File: src/rtl/psec6_readout_sequencer.sv
// rtl/psec6_readout_sequencer.sv - drains every enabled channel's timestamp and trigger-count registers
// into tagged words on a valid/ready stream.
module psec6_readout_sequencer #(
    parameter int NUM_CH   = 8,
    parameter int NUM_REG  = 6,
    parameter int REG_BITS = 10,
    parameter int CNT_BITS = 3,
    localparam int CH_W    = (NUM_CH > 1) ? $clog2(NUM_CH) : 1
) (
    input  logic                       SPI_CLK,
    input  logic                       RSTB,
    input  logic                       RD_START,
    input  logic                       RD_ABORT,
    input  logic [NUM_CH-1:0]          CH_MASK,
    input  logic [NUM_CH-1:0]          CNT_SER,
    input  logic                       WORD_READY,
    output logic [NUM_CH-1:0]          INST_READOUT,
    output logic [2:0]                 SELECT_REG,
    output logic [REG_BITS+3+CH_W-1:0] WORD_DATA,
    output logic                       WORD_VALID,
    output logic                       BUSY,
    output logic                       DONE
);

    localparam int BC_W = $clog2(REG_BITS + 1);
    localparam logic [2:0] REG_LAST = 3'(NUM_REG - 1);
    localparam logic [NUM_CH-1:0] ONE_HOT = NUM_CH'(1);

    typedef enum logic [1:0] {IDLE, LOAD, SHIFT, EMIT} state_t;

    state_t              state_q;
    logic [NUM_CH-1:0]   mask_q;
    logic [CH_W-1:0]     ch_q;
    logic [2:0]          reg_q;
    logic [BC_W-1:0]     bitcnt_q;
    logic [REG_BITS-1:0] data_q;

    logic [CH_W-1:0]     first_ch;
    logic [CH_W-1:0]     next_ch;
    logic                next_found;
    logic [BC_W-1:0]     last_bit;
    logic [REG_BITS-1:0] data_d;

    // Descending scan so the lowest qualifying index is the one that sticks.
    always_comb begin
        first_ch   = '0;
        next_ch    = '0;
        next_found = 1'b0;
        for (int i = NUM_CH - 1; i >= 0; i--) begin
            if (CH_MASK[i]) first_ch = CH_W'(i);
            if (mask_q[i] && (i > int'(ch_q))) begin
                next_ch    = CH_W'(i);
                next_found = 1'b1;
            end
        end
    end

    assign last_bit = (reg_q == REG_LAST) ? BC_W'(CNT_BITS - 1) : BC_W'(REG_BITS - 1);
    assign data_d   = {data_q[REG_BITS-2:0], CNT_SER[ch_q]};

    always_ff @(posedge SPI_CLK or negedge RSTB) begin
        if (!RSTB) begin
            state_q      <= IDLE;
            mask_q       <= '0;
            ch_q         <= '0;
            reg_q        <= '0;
            bitcnt_q     <= '0;
            data_q       <= '0;
            INST_READOUT <= '0;
            SELECT_REG   <= '0;
            WORD_DATA    <= '0;
            WORD_VALID   <= 1'b0;
            BUSY         <= 1'b0;
            DONE         <= 1'b0;
        end else begin
            DONE         <= 1'b0;
            INST_READOUT <= '0;
            if (RD_ABORT) begin
                state_q    <= IDLE;
                WORD_VALID <= 1'b0;
                BUSY       <= 1'b0;
            end else begin
                unique case (state_q)
                    IDLE: begin
                        if (RD_START && (CH_MASK != '0)) begin
                            mask_q       <= CH_MASK;
                            ch_q         <= first_ch;
                            reg_q        <= '0;
                            SELECT_REG   <= '0;
                            INST_READOUT <= ONE_HOT << first_ch;
                            BUSY         <= 1'b1;
                            state_q      <= LOAD;
                        end else if (RD_START) begin
                            DONE <= 1'b1;
                        end
                    end
                    LOAD: begin
                        bitcnt_q <= '0;
                        data_q   <= '0;
                        state_q  <= SHIFT;
                    end
                    SHIFT: begin
                        data_q   <= data_d;
                        bitcnt_q <= bitcnt_q + 1'b1;
                        if (bitcnt_q == last_bit) begin
                            WORD_DATA  <= {ch_q, reg_q, data_d};
                            WORD_VALID <= 1'b1;
                            state_q    <= EMIT;
                        end
                    end
                    EMIT: begin
                        if (WORD_READY) begin
                            WORD_VALID <= 1'b0;
                            if (reg_q != REG_LAST) begin
                                reg_q        <= reg_q + 3'd1;
                                SELECT_REG   <= reg_q + 3'd1;
                                INST_READOUT <= ONE_HOT << ch_q;
                                state_q      <= LOAD;
                            end else if (next_found) begin
                                ch_q         <= next_ch;
                                reg_q        <= '0;
                                SELECT_REG   <= '0;
                                INST_READOUT <= ONE_HOT << next_ch;
                                state_q      <= LOAD;
                            end else begin
                                BUSY    <= 1'b0;
                                DONE    <= 1'b1;
                                state_q <= IDLE;
                            end
                        end
                    end
                    default: state_q <= IDLE;
                endcase
            end
        end
    end

endmodule
File: config.mk
export PLATFORM = asap7
export DESIGN_NAME = psec6_readout_sequencer
export DESIGN_NICKNAME = d
export VERILOG_FILES = /design/src/rtl/psec6_readout_sequencer.sv
export SDC_FILE = /design/constraint.sdc
export NUM_CORES = 1
export LEC_CHECK = 0
export ABC_AREA = 1
export BUFFER_PORTS_ARGS = -buffer_cell BUFx2_ASAP7_75t_R
export CAP_MARGIN = 20
export CORE_MARGIN = 1.5
export CORE_UTILIZATION = 55
export CORNER = BC
export DETAILED_ROUTE_END_ITERATION = 10
export GPL_ROUTABILITY_DRIVEN = 1
export HOLD_SLACK_MARGIN = 5.0
export PLACE_DENSITY = 0.78
export RECOVER_POWER = 50
export SETUP_SLACK_MARGIN = 20.0
export SLEW_MARGIN = 10
export SYNTH_ARGS = -nofsm -noshare
export SYNTH_HDL_FRONTEND = slang
export SYNTH_SLANG_ARGS = --single-unit
File: constraint.sdc
# times in ps, capacitances in fF
create_clock -name SPI_CLK -period 480 [get_ports SPI_CLK]
set_input_delay 96 -clock SPI_CLK [delete_from_list [all_inputs] [get_ports SPI_CLK]]
set_output_delay 96 -clock SPI_CLK [all_outputs]
set_load 1 [all_outputs]
==> results of run 1 <==
-- metrics by stage --
step / setup WS, ps / total power, µW / util, % / hold slack, ps
after floorplan: 239 / 460 / - / 36.8
after global placement: 200 / 479 / 64.1 / 38.5
after detailed placement: 196 / 482 / 64.1 / 38.8
after CTS: 225 / 560 / 65.0 / 38.9
after global routing: 175 / 579 / 64.9 / 40.2
final: 189 / 558 / 64.9 / 38.7
-- cell usage in the layout, fill, tap and decap left out --
cell type,n
NAND3x2,2
AND3x1,11
BUFx2,55
NOR2x2,9
AND5x1,1
NOR2x1,40
AO32x1,7
NAND3x1,5
OAI22x1,2
XOR2x2,1
OAI21x1,22
NOR3x1,5
AOI21x1,29
AO21x1,29
OA211x2,1
AND2x2,10
AND4x1,3
INVx3,2
OA21x2,8
INVx1,70
TIEHIx1,55
INVx4,2
AO22x1,4
NOR3x2,1
NAND2x2,10
AND2x4,1
AOI22x1,1
INVx2,4
NAND2x1,32
OR4x1,2
AOI211x1,3
DFFASRHQNx1,55
CKINVDCx5p33,1
-- kinds of logic after synthesis --
kind of cell    share of synthesized area, %
compound gates                          22.5
flops                                   40.0
simple gates                            27.3
buf+inv                                 9.74
xor+xnor                               0.308
other cells                           0.0840
-- per-layer routing --
metal | up-vias | share of wire (%) | track usage, %
M3 | 182 | 51 | 15.0
M2 | 1924 | 37 | 16.9
M5 | 0 | 3.1 | 1.82
M6 | 0 | 0 | 0
M7 | - | 0 | 0
M1 | 1367 | - | -
M4 | 31 | 9.3 | 1.97
-- synthesized netlist by cell type, types with 3 or more instances --
cell and number:
NAND3x1 5, DFFASRHQNx1 55, INVx2 5, AND2x2 10, OA21x2 8, AOI211x1 3
AO32x1 7, AO22x1 4, NOR3x1 5, NAND2x1 32, AO21x1 29, NOR2x1 39
AND3x1 10, OAI21x1 22, NOR2x2 10, BUFx2 4, NAND2x2 10, AOI21x1 29
INVx1 68, BUFx6f 4, AND4x1 3
-- where the power goes --
group          internal [µW]  total [µW]  switching [µW]
combinational           94.5         287             193
clock                   19.7        80.8            61.1
sequential               147         190            42.8
total                    261         558             296
-- sequential cells by signal, summed over array words and instances, names as in the netlist --
register,flops
WORD_DATA,16
data_q,9
INST_READOUT,8
mask_q,7
bitcnt_q,4
ch_q,3
reg_q,3
state_q,2
BUSY,1
DONE,1
WORD_VALID,1
-- path summary, 6_finish.rpt --
check	startpoint	slack, ps	end	cells past startpoint
worst max-delay path	state_q[0]$_DFFE_PN0P_	189	BUSY$_DFFE_PN0P_	7
worst min-delay path	BUSY$_DFFE_PN0P_	39	BUSY$_DFFE_PN0P_	1
worst max register to register	state_q[0]$_DFFE_PN0P_	189	BUSY$_DFFE_PN0P_	7
worst min register to register	BUSY$_DFFE_PN0P_	39	BUSY$_DFFE_PN0P_	1
max in group asynchronous	RSTB	358	state_q[0]$_DFFE_PN0P_	1
min in group asynchronous	RSTB	72	WORD_DATA[8]$_DFFE_PN0P_	1
-- cell type report --
class                   instances  share of cell area, %
multi-input cells             239                   43.9
well taps                      70                   3.44
repair buffers                 50                   6.15
flip-flops and latches         55                   35.2
clock buffers                   5                  0.615
tie cells                      55                   4.06
inverters                      76                   5.83
clock inverters                 3                  0.812
==> results.md, run 1 <==
* DRT M2 WL at 350 µm
* CTS tree: built
* Cell total after placement at 545
* Layout cell share with drive strength beyond 1 at 22.2%
* Top_reg_cell synth: DFFASRHQNx1
* Diode count at 0
* Largest net degree at the start of global routing at 56
* Routed WL at 950 µm
* Hold crit path type: register to register
* Total number of vias at 3504
* Number of buffers created by CTS at 5
* Slew Viols, Final at 0
* Core box area at 91.3 µm²
* Synth top area share at 40.0%
* Post_cts resized at 0
* WL per Instance at 1.72 µm
* Crit share post-route at 60.6%
* Pwr/cell area at 9400 nW/µm²
* Sum Neg Setup Slack at 0 ps
* Sequential element share of the synthesized area at 40.0%
* Placement Cell Area at 58.6 µm²
* Die Width at 12.7 µm
* Yosys warnings at 1
* Bufs and invs on worst path at 2
* Wire length on M3 at 482 µm
* Clock transition at path regs at 40 ps
* Worst-Margin Slew at 187 ps
* Drt pass-1 iters at 3
* Synth Register Bits at 55
* Mapped Cells at 383
* Crit path DAT at 323 ps
* Critical path's most frequent cell: INVx1
* Pleak at 0.0277 µW
* Max Freq at 3.44 GHz
* WL M4 at 88 µm
* Unrepaired setup endpoints after global routing: no
* Vias per std cell at 6.34
* Final setup vio count at 0
* Non-Filler Instances at 553
* CP max FO at 10
* Clock sinks at 55
* First-pass GRT wire length at 1.59 mm
* CP delay by family, top: simple AND/OR/NAND/NOR gates
* Area occupied by multi-input gates at 26.0 µm²
* HPWL Detailed at 779 µm
* Maxcap violations at 0
* Vias in the first global route at 3344
* Layout area overhead at 13.8%
* Final Hold Fails at 0
* Max incr delay on CP at 64 ps
* Clock root cell: BUFx2
* DRC viols at 0
* Initial core utilization at 57.0%
* Ys async rst share at 100%
* Synth area leader: DFFASRHQNx1
* H-tree depth at 2
* Post-DRT Antenna Nets at 0
* Setup crit end kind: register
* Die Y at 12.7 µm
* Fillcell total at 511
* NumNets Final at 503
* Synth cell types at 36
* Peak supply drop at 2.97 mV
* Worst Skew at 6.55 ps
* Worst-case clock buffer depth at 2
* Iter 0 DRT Violations at 62
* Crit start category: register
* Tmin final at 291 ps
* Crit-path cells: NOR2x1, INVx1, AND3x1, INVx1, NAND2x1, AOI21x1, OAI21x1
* Cts hold-fix bufs at 0
* Clock latency on the worst-skew pair at 46 ps
* Ports at 51
* Run status: finished clean
* Full die area at 162 µm²
* WP data required at 512 ps
* Site row count at 35
* GRT Util Overall at 7.32%
* Post-CTS Setup Bufs at 0
* Syn avg cell area at 0.136 µm²
* Area of the mapped netlist at 52.1 µm²
* Port Buf Inserts at 50
* Gpl congestion at 0.534
* Overflow after GRT at 0
* Slowest cell on the critical path: DFFASRHQNx1
* Register area at 20.8 µm²
* Setup CP Type: register to register
* Slew margin rel. at 41.7%
* Largest cells by area after synthesis: DFFASRHQNx1 (40%), NOR2x1 (6.6%), AOI21x1 (6.5%), INVx1 (5.7%), NAND2x1 (5.4%)
* Design Area, Final at 59.3 µm²
(Power assumes the default switching activity.)
==> run 2, diff against run 1 <==
- ABC_AREA: 1 -> 0
- clock period: 480 -> 270 ps (I/O delays scaled with it)
==> results.md, run 2 <==
* Synth top cells by count: DFFASRHQNx1 (55), INVx1 (54), NAND2x1 (31)
* CP max FO at 23 (+13)
* Routed WL at 966 µm (+1.7%)
* Crit share post-route at 89.4% (+29 points)
* Fillcell total at 494 (-3.3%)
* Reg power frac at 40.0% (+6.0 points)
* Cts hold-fix bufs at 0 (unchanged)
* Iter 0 DRT Violations at 66 (+6.5%)
* Vias per std cell at 6.81 (+7.4%)
* Max reg flops at 16 (unchanged)
* Top_reg_cell synth: DFFASRHQNx1
* Sum Neg Setup Slack at 0 ps (unchanged)
* Maxcap violations at 0 (unchanged)
* WL M4 at 116 µm (+32%)
* Placement Cell Area at 55.5 µm² (-5.2%)
* Pleak at 0.0276 µW (about the same)
* Drt pass-1 iters at 4 (+1)
* Post_cts resized at 0 (unchanged)
* Most frequent cells in the layout: BUFx2 (57), DFFASRHQNx1 (55), TIEHIx1 (55)
* NumNets Final at 481 (-4.4%)
* Clock transition at path regs at 44 ps (+4 ps)
* Design Area, Final at 56.7 µm² (-4.4%)
* Clock sinks at 55 (unchanged)
* Port Buf Inserts at 50 (unchanged)
* Combinational fraction of design power at 46.3% (-5.2 points)
* Crit-path cells: OR3x2, OR5x1, AO21x2, NAND2x1, OA21x2
* Setup crit end kind: register
* Int Power at 673 µW (+160%)
* Vias in the first global route at 3240 (-3.1%)
* Final setup vio count at 0 (unchanged)
* Mapped Cells at 358 (-6.5%)
* Synth area leader: DFFASRHQNx1
* Sequential element share of the synthesized area at 43.0% (+3.0 points)
* Max incr delay on CP at 65 ps (about the same)
* Top Usage Layer GRT: M2
* H-tree depth at 2 (unchanged)
* Initial core utilization at 56.5% (-0.47 points)
* Hold_ws at 8.63 ps (-30.1 ps)
* Tmin final at 241 ps (-49.7 ps)
* Worst Skew at 6.69 ps (+0.133 ps)
* Number of buffers created by CTS at 5 (unchanged)
* Cell total after placement at 519 (-4.8%)
* Site row count at 34 (-2.9%)
* Synth Register Bits at 55 (unchanged)
* Clock root cell: BUFx2
* Layout area overhead at 16.9%
* Largest cells by area after synthesis: DFFASRHQNx1 (43%), NAND2x1 (5.6%), AO21x1 (5.4%), INVx1 (4.9%), OA21x2 (4.8%)
* Clk pwr share at 13.7% (-0.8 points)
* Core box area at 85.8 µm² (-6.1%)
* Gpl congestion at 0.548 (+2.5%)
* GRT Util Overall at 7.80% (+0.48 points)
* Pwr/cell area at 20000 nW/µm² (+110%)
* Switch share at 40.8% (-12 points)
* Final Hold Fails at 0 (unchanged)
* Worst-case clock buffer depth at 2 (unchanged)
* Run status: finished clean
* Setup CP Type: register to register
* Area of the mapped netlist at 48.5 µm² (-6.9%)
* First-pass GRT wire length at 1.59 mm (-0.25%)
* Non-Filler Instances at 529 (-4.3%)
* Crit path DAT at 274 ps (-49 ps)
* Synth top area share at 43.0% (+3.0 points)
* Unrepaired setup endpoints after global routing: no
* Die Width at 12.4 µm (-2.7%)
* Crit start category: register
* GR Util M4 at 2.28% (+0.31 points)
* Ports at 51 (unchanged)
* DRC viols at 0 (unchanged)
* Syn avg cell area at 0.135 µm² (-0.39%)
* Synth cell types at 39 (+8.3%)
* Post-CTS Setup Bufs at 0 (unchanged)
* HPWL Detailed at 749 µm (-3.9%)
* Largest regs: WORD_DATA (16), data_q (9), INST_READOUT (8)
* CTS tree: built
* Largest net degree at the start of global routing at 36 (-36%)
* WL per Instance at 1.83 µm (+6.3%)
* Layout cell share with drive strength beyond 1 at 30.2% (+8.0 points)
* Commonest non-fill, non-tap cell in the layout: BUFx2
* Clock latency on the worst-skew pair at 47 ps (about the same)
* Wire length on M3 at 457 µm (-5.2%)
* Total number of vias at 3601 (+2.8%)
* Slowest cell on the critical path: DFFASRHQNx1
* Hold crit path type: input pin to asynchronous set/reset pin
* Slew Viols, Final at 0 (unchanged)
* Slew margin rel. at 64.0% (+22 points)
* Overflow after GRT at 0 (unchanged)
* Yosys warnings at 1 (unchanged)
* Switching power at 463 µW (+56%)
* Die Y at 12.4 µm (-2.7%)
* Ys async rst share at 100% (unchanged)
* Cell with the most instances after synthesis: DFFASRHQNx1
* Diode count at 0 (unchanged)
* Post-DRT Antenna Nets at 0 (unchanged)
* Worst-Margin Slew at 115 ps (-71.5 ps)
* DRT M2 WL at 374 µm (+6.9%)
* Biggest register: WORD_DATA
* WP data required at 302 ps (-210 ps)
* Routing usage on M2 at 19.2% (+2.4 points)
* Grt M3 use at 15.3% (+0.31 points)
* Full die area at 153 µm² (-5.3%)
* Max Freq at 4.15 GHz (+21%)
* Peak supply drop at 5.25 mV (+77%)
==> run 2: cell types whose count changed after synthesis, moves of 12 or more <==
cell | previous run | this run
NOR2x1 | 39 | 10
OAI21x1 | 22 | 3
OA21x2 | 8 | 23
INVx1 | 68 | 54
OR3x1 | 0 | 12
==> run 2: path summary, 6_finish.rpt <==
check	startpoint	end	slack, ps	cells after the start
worst min register to register	data_q[8]$_DFFE_PN0P_	data_q[8]$_DFFE_PN0P_	41	1
min in group SPI_CLK	RD_ABORT	WORD_VALID$_DFFE_PN0P_	19	2
worst max-delay path	reg_q[0]$_DFFE_PN0P_	WORD_DATA[14]$_DFFE_PN0P_	29	5
worst min-delay path	RSTB	WORD_DATA[15]$_DFFE_PN0P_	9	1
max in group asynchronous	RSTB	reg_q[2]$_DFFE_PN0P_	170	2
worst max register to register	reg_q[0]$_DFFE_PN0P_	WORD_DATA[14]$_DFFE_PN0P_	29	5
==> run 2: kinds of logic after synthesis <==
group	synth area share, %
other	0.0902
buffers and inverters	8.72
AND/OR/NAND/NOR	23.2
AO/OA/AOI/OAI	25.0
flip-flops	43.0
==> run 2: area by class of cell <==
class,instances,area [µm²],share of cell area (%)
inverters,57,2.57,4.53
well taps,68,1.98,3.50
repair buffers,59,4.40,7.77
clock buffers,5,0.365,0.643
multi-input cells,227,23.3,41.1
flip-flops and latches,55,20.8,36.8
clock inverters,3,0.802,1.41
tie cells,55,2.41,4.24
==> run 2: worst max-delay path: cells and delay by family (launching register included) <==
family	cells	cell delay, ps
AND/OR/NAND/NOR	3	93
flip-flops	1	65
AO/OA/AOI/OAI	2	63
==> run 2: power groups by stage <==
| stage | combinational, µW | clock (µW) | sequential [µW] |
|---|---|---|---|
| floorplan | 438 | 0 | 435 |
| global placement | 514 | 0 | 461 |
| detailed placement | 519 | 0 | 464 |
| CTS | 521 | 157 | 456 |
| global route | 551 | 167 | 463 |
| finish | 526 | 155 | 455 |
==> run 2: stage by stage <==
stage	total power [µW]	setup slack, ps	utilization, %
2_1_floorplan	873	63.0	-
3_3_place_gp	975	41.6	64.7
3_5_place_dp	983	36.4	64.7
4_1_cts	1130	27.8	66.1
5_1_grt	1180	20.5	66.1
6_report	1140	28.7	66.1
==> run 2: metal layers <==
layer / up-vias / share of wire [%]
M1: 1362 / -
M2: 1954 / 39
M3: 265 / 47
M4: 20 / 12
M5: 0 / 1.8
M6: 0 / 0
M7: - / 0
==> run 3, diff against run 2 <==
- HOLD_SLACK_MARGIN: 5.0 -> 15.0
==> results.md, run 3 (synthesized netlist as in run 2, its figures left out) <==
* Worst-Margin Slew at 114 ps (-0.959 ps)
* Reg power frac at 40.0% (about the same)
* CP Capture Point: WORD_DATA[4]$_DFFE_PN0P_
* Hold crit path type: input pin to register
* Switch share at 40.8% (about the same)
* Post-DRT Antenna Nets at 0 (unchanged)
* RR Endpoint: WORD_DATA[4]$_DFFE_PN0P_
* Sum Neg Setup Slack at 0 ps (unchanged)
* Site row count at 34 (unchanged)
* Run status: finished clean
* Peak supply drop at 5.26 mV (+0.11%)
* Routed WL at 964 µm (-0.21%)
* Total number of vias at 3601 (unchanged)
* Maxcap violations at 0 (unchanged)
* Slew margin rel. at 64.3% (+0.30 points)
* Gpl congestion at 0.548 (unchanged)
* Crit path DAT at 274 ps (about the same)
* Max reg flops at 16 (unchanged)
* First-pass GRT wire length at 1.59 mm (unchanged)
* Biggest register: WORD_DATA
* Top Usage Layer GRT: M2
* GR Util M4 at 2.28% (unchanged)
* Worst-case clock buffer depth at 2 (unchanged)
* Ports at 51 (unchanged)
* Pwr/cell area at 20000 nW/µm² (-0.11%)
* Switching power at 463 µW (about the same)
* Register area at 20.8 µm² (unchanged)
* Diode count at 0 (unchanged)
* Post_cts resized at 0 (unchanged)
* Clock latency on the worst-skew pair at 47 ps (about the same)
* Setup crit end kind: register
* Tmin final at 241 ps (-0.270 ps)
* R2R cell count at 5 (unchanged)
* Fillcell total at 495 (+0.20%)
* Die Width at 12.4 µm (unchanged)
* Port Buf Inserts at 50 (unchanged)
* DRC viols at 0 (unchanged)
* Clock sinks at 55 (unchanged)
* Max Freq at 4.15 GHz (+0.11%)
* Area occupied by multi-input gates at 23.3 µm² (unchanged)
* FF-to-FF Start: reg_q[0]$_DFFE_PN0P_
* Critical path launch point: reg_q[0]$_DFFE_PN0P_
* Clock transition at path regs at 44 ps (about the same)
* Setup CP Type: register to register
* WL per Instance at 1.82 µm (-0.40%)
* CP max FO at 23 (unchanged)
* Worst Skew at 6.43 ps (-0.259 ps)
* Layout cell share with drive strength beyond 1 at 30.3% (+0.15 points)
* Clock root cell: BUFx2
* Clk pwr share at 13.7% (about the same)
* Initial core utilization at 56.5% (unchanged)
* Combinational fraction of design power at 46.3% (about the same)
* H-tree depth at 2 (unchanged)
* Number of buffers created by CTS at 5 (unchanged)
* Routing usage on M2 at 19.2% (unchanged)
* CTS tree: built
* Vias in the first global route at 3240 (unchanged)
* Crit share post-route at 89.3% (-0.10 points)
* Int Power at 673 µW (about the same)
* Reg-to-reg slack, setup at 29 ps (about the same)
* Iter 0 DRT Violations at 57 (-14%)
* Die Y at 12.4 µm (unchanged)
* Overflow after GRT at 0 (unchanged)
* Layout Utilization at 66.2% (+0.085 points)
* Layout area overhead at 17.0%
* Setup ws final at 29.0 ps (+0.269 ps)
* Core box area at 85.8 µm² (unchanged)
* HPWL Detailed at 749 µm (unchanged)
* NumNets Final at 482 (+0.21%)
* Commonest non-fill, non-tap cell in the layout: BUFx2
* Slew Viols, Final at 0 (unchanged)
* GRT Util Overall at 7.80% (unchanged)
* WP data required at 303 ps (about the same)
* Pleak at 0.0277 µW (+0.16%)
* Hold_ws at 19.0 ps (+10.3 ps)
* Full die area at 153 µm² (unchanged)
* Grt M3 use at 15.3% (unchanged)
* Unrepaired setup endpoints after global routing: no
* Largest net degree at the start of global routing at 36 (unchanged)
* Final Hold Fails at 0 (unchanged)
* Final setup vio count at 0 (unchanged)
* Crit start category: register
* DP Worst Slack at 36.4 ps (unchanged)
* Largest regs: WORD_DATA (16), data_q (9), INST_READOUT (8)
* Vias per std cell at 6.79 (-0.19%)
* Most frequent cells in the layout: BUFx2 (58), DFFASRHQNx1 (55), TIEHIx1 (55)
* Drt pass-1 iters at 4 (unchanged)
run 3: cell count changes in the layout (fill, tap and decap cells not counted):
cell   previous run  this run
BUFx2            57        58
run 3: area by class of cell:
cell class | count | area share, %
multi-input cells | 227 | 41.1
flip-flops and latches | 55 | 36.7
repair buffers | 60 | 7.89
inverters | 57 | 4.52
tie cells | 55 | 4.24
well taps | 68 | 3.49
clock inverters | 3 | 1.41
clock buffers | 5 | 0.642
run 3: per-layer routing:
metal  up-vias  wire (µm)
M2        1951        370
M5           0         16
M1        1364          -
M6           0          0
M3         265        461
M7           -          0
M4          21        115
run 3: timing repair:
action | 4_1_cts | 5_1_grt
hold buffers | 1 | 0
hold endpoints to repair | 20 | 0
setup buffers | 0 | 2
setup endpoints to repair | 0 | 7
run 3: worst min-delay path by stage:
stage | slack [ps] | end | cells after the start | start
after CTS | 20 | WORD_VALID$_DFFE_PN0P_ | 2 | RD_ABORT
after floorplan | 37 | BUSY$_DFFE_PN0P_ | 0 | RSTB
after global routing | 17 | WORD_VALID$_DFFE_PN0P_ | 2 | RD_ABORT
after global placement | 41 | data_q[8]$_DFFE_PN0P_ | 1 | data_q[8]$_DFFE_PN0P_
after detailed placement | 41 | data_q[8]$_DFFE_PN0P_ | 1 | data_q[8]$_DFFE_PN0P_
final | 19 | WORD_VALID$_DFFE_PN0P_ | 2 | RD_ABORT
run 3: per-stage QoR:
step	total power [µW]	cells	cell area, µm²
2_1_floorplan	873	412	50.9
3_3_place_gp	975	519	55.5
3_5_place_dp	983	519	55.5
4_1_cts	1130	528	56.7
5_1_grt	1180	530	56.8
6_report	1140	530	56.8
run 3: critical path, stage by stage, from the launching register on:
cell	delay [ps]
DFFASRHQNx1	65
OR3x2	38
OR5x1	37
AO21x2	45
AND2x4	27
AOI21x1	9
run 3: power by group through the flow:
stage	sequential, µW	clock, µW	combinational, µW
floorplan	435	0	438
global route	463	167	552
finish	455	156	526
global placement	461	0	514
CTS	456	157	521
detailed placement	464	0	519
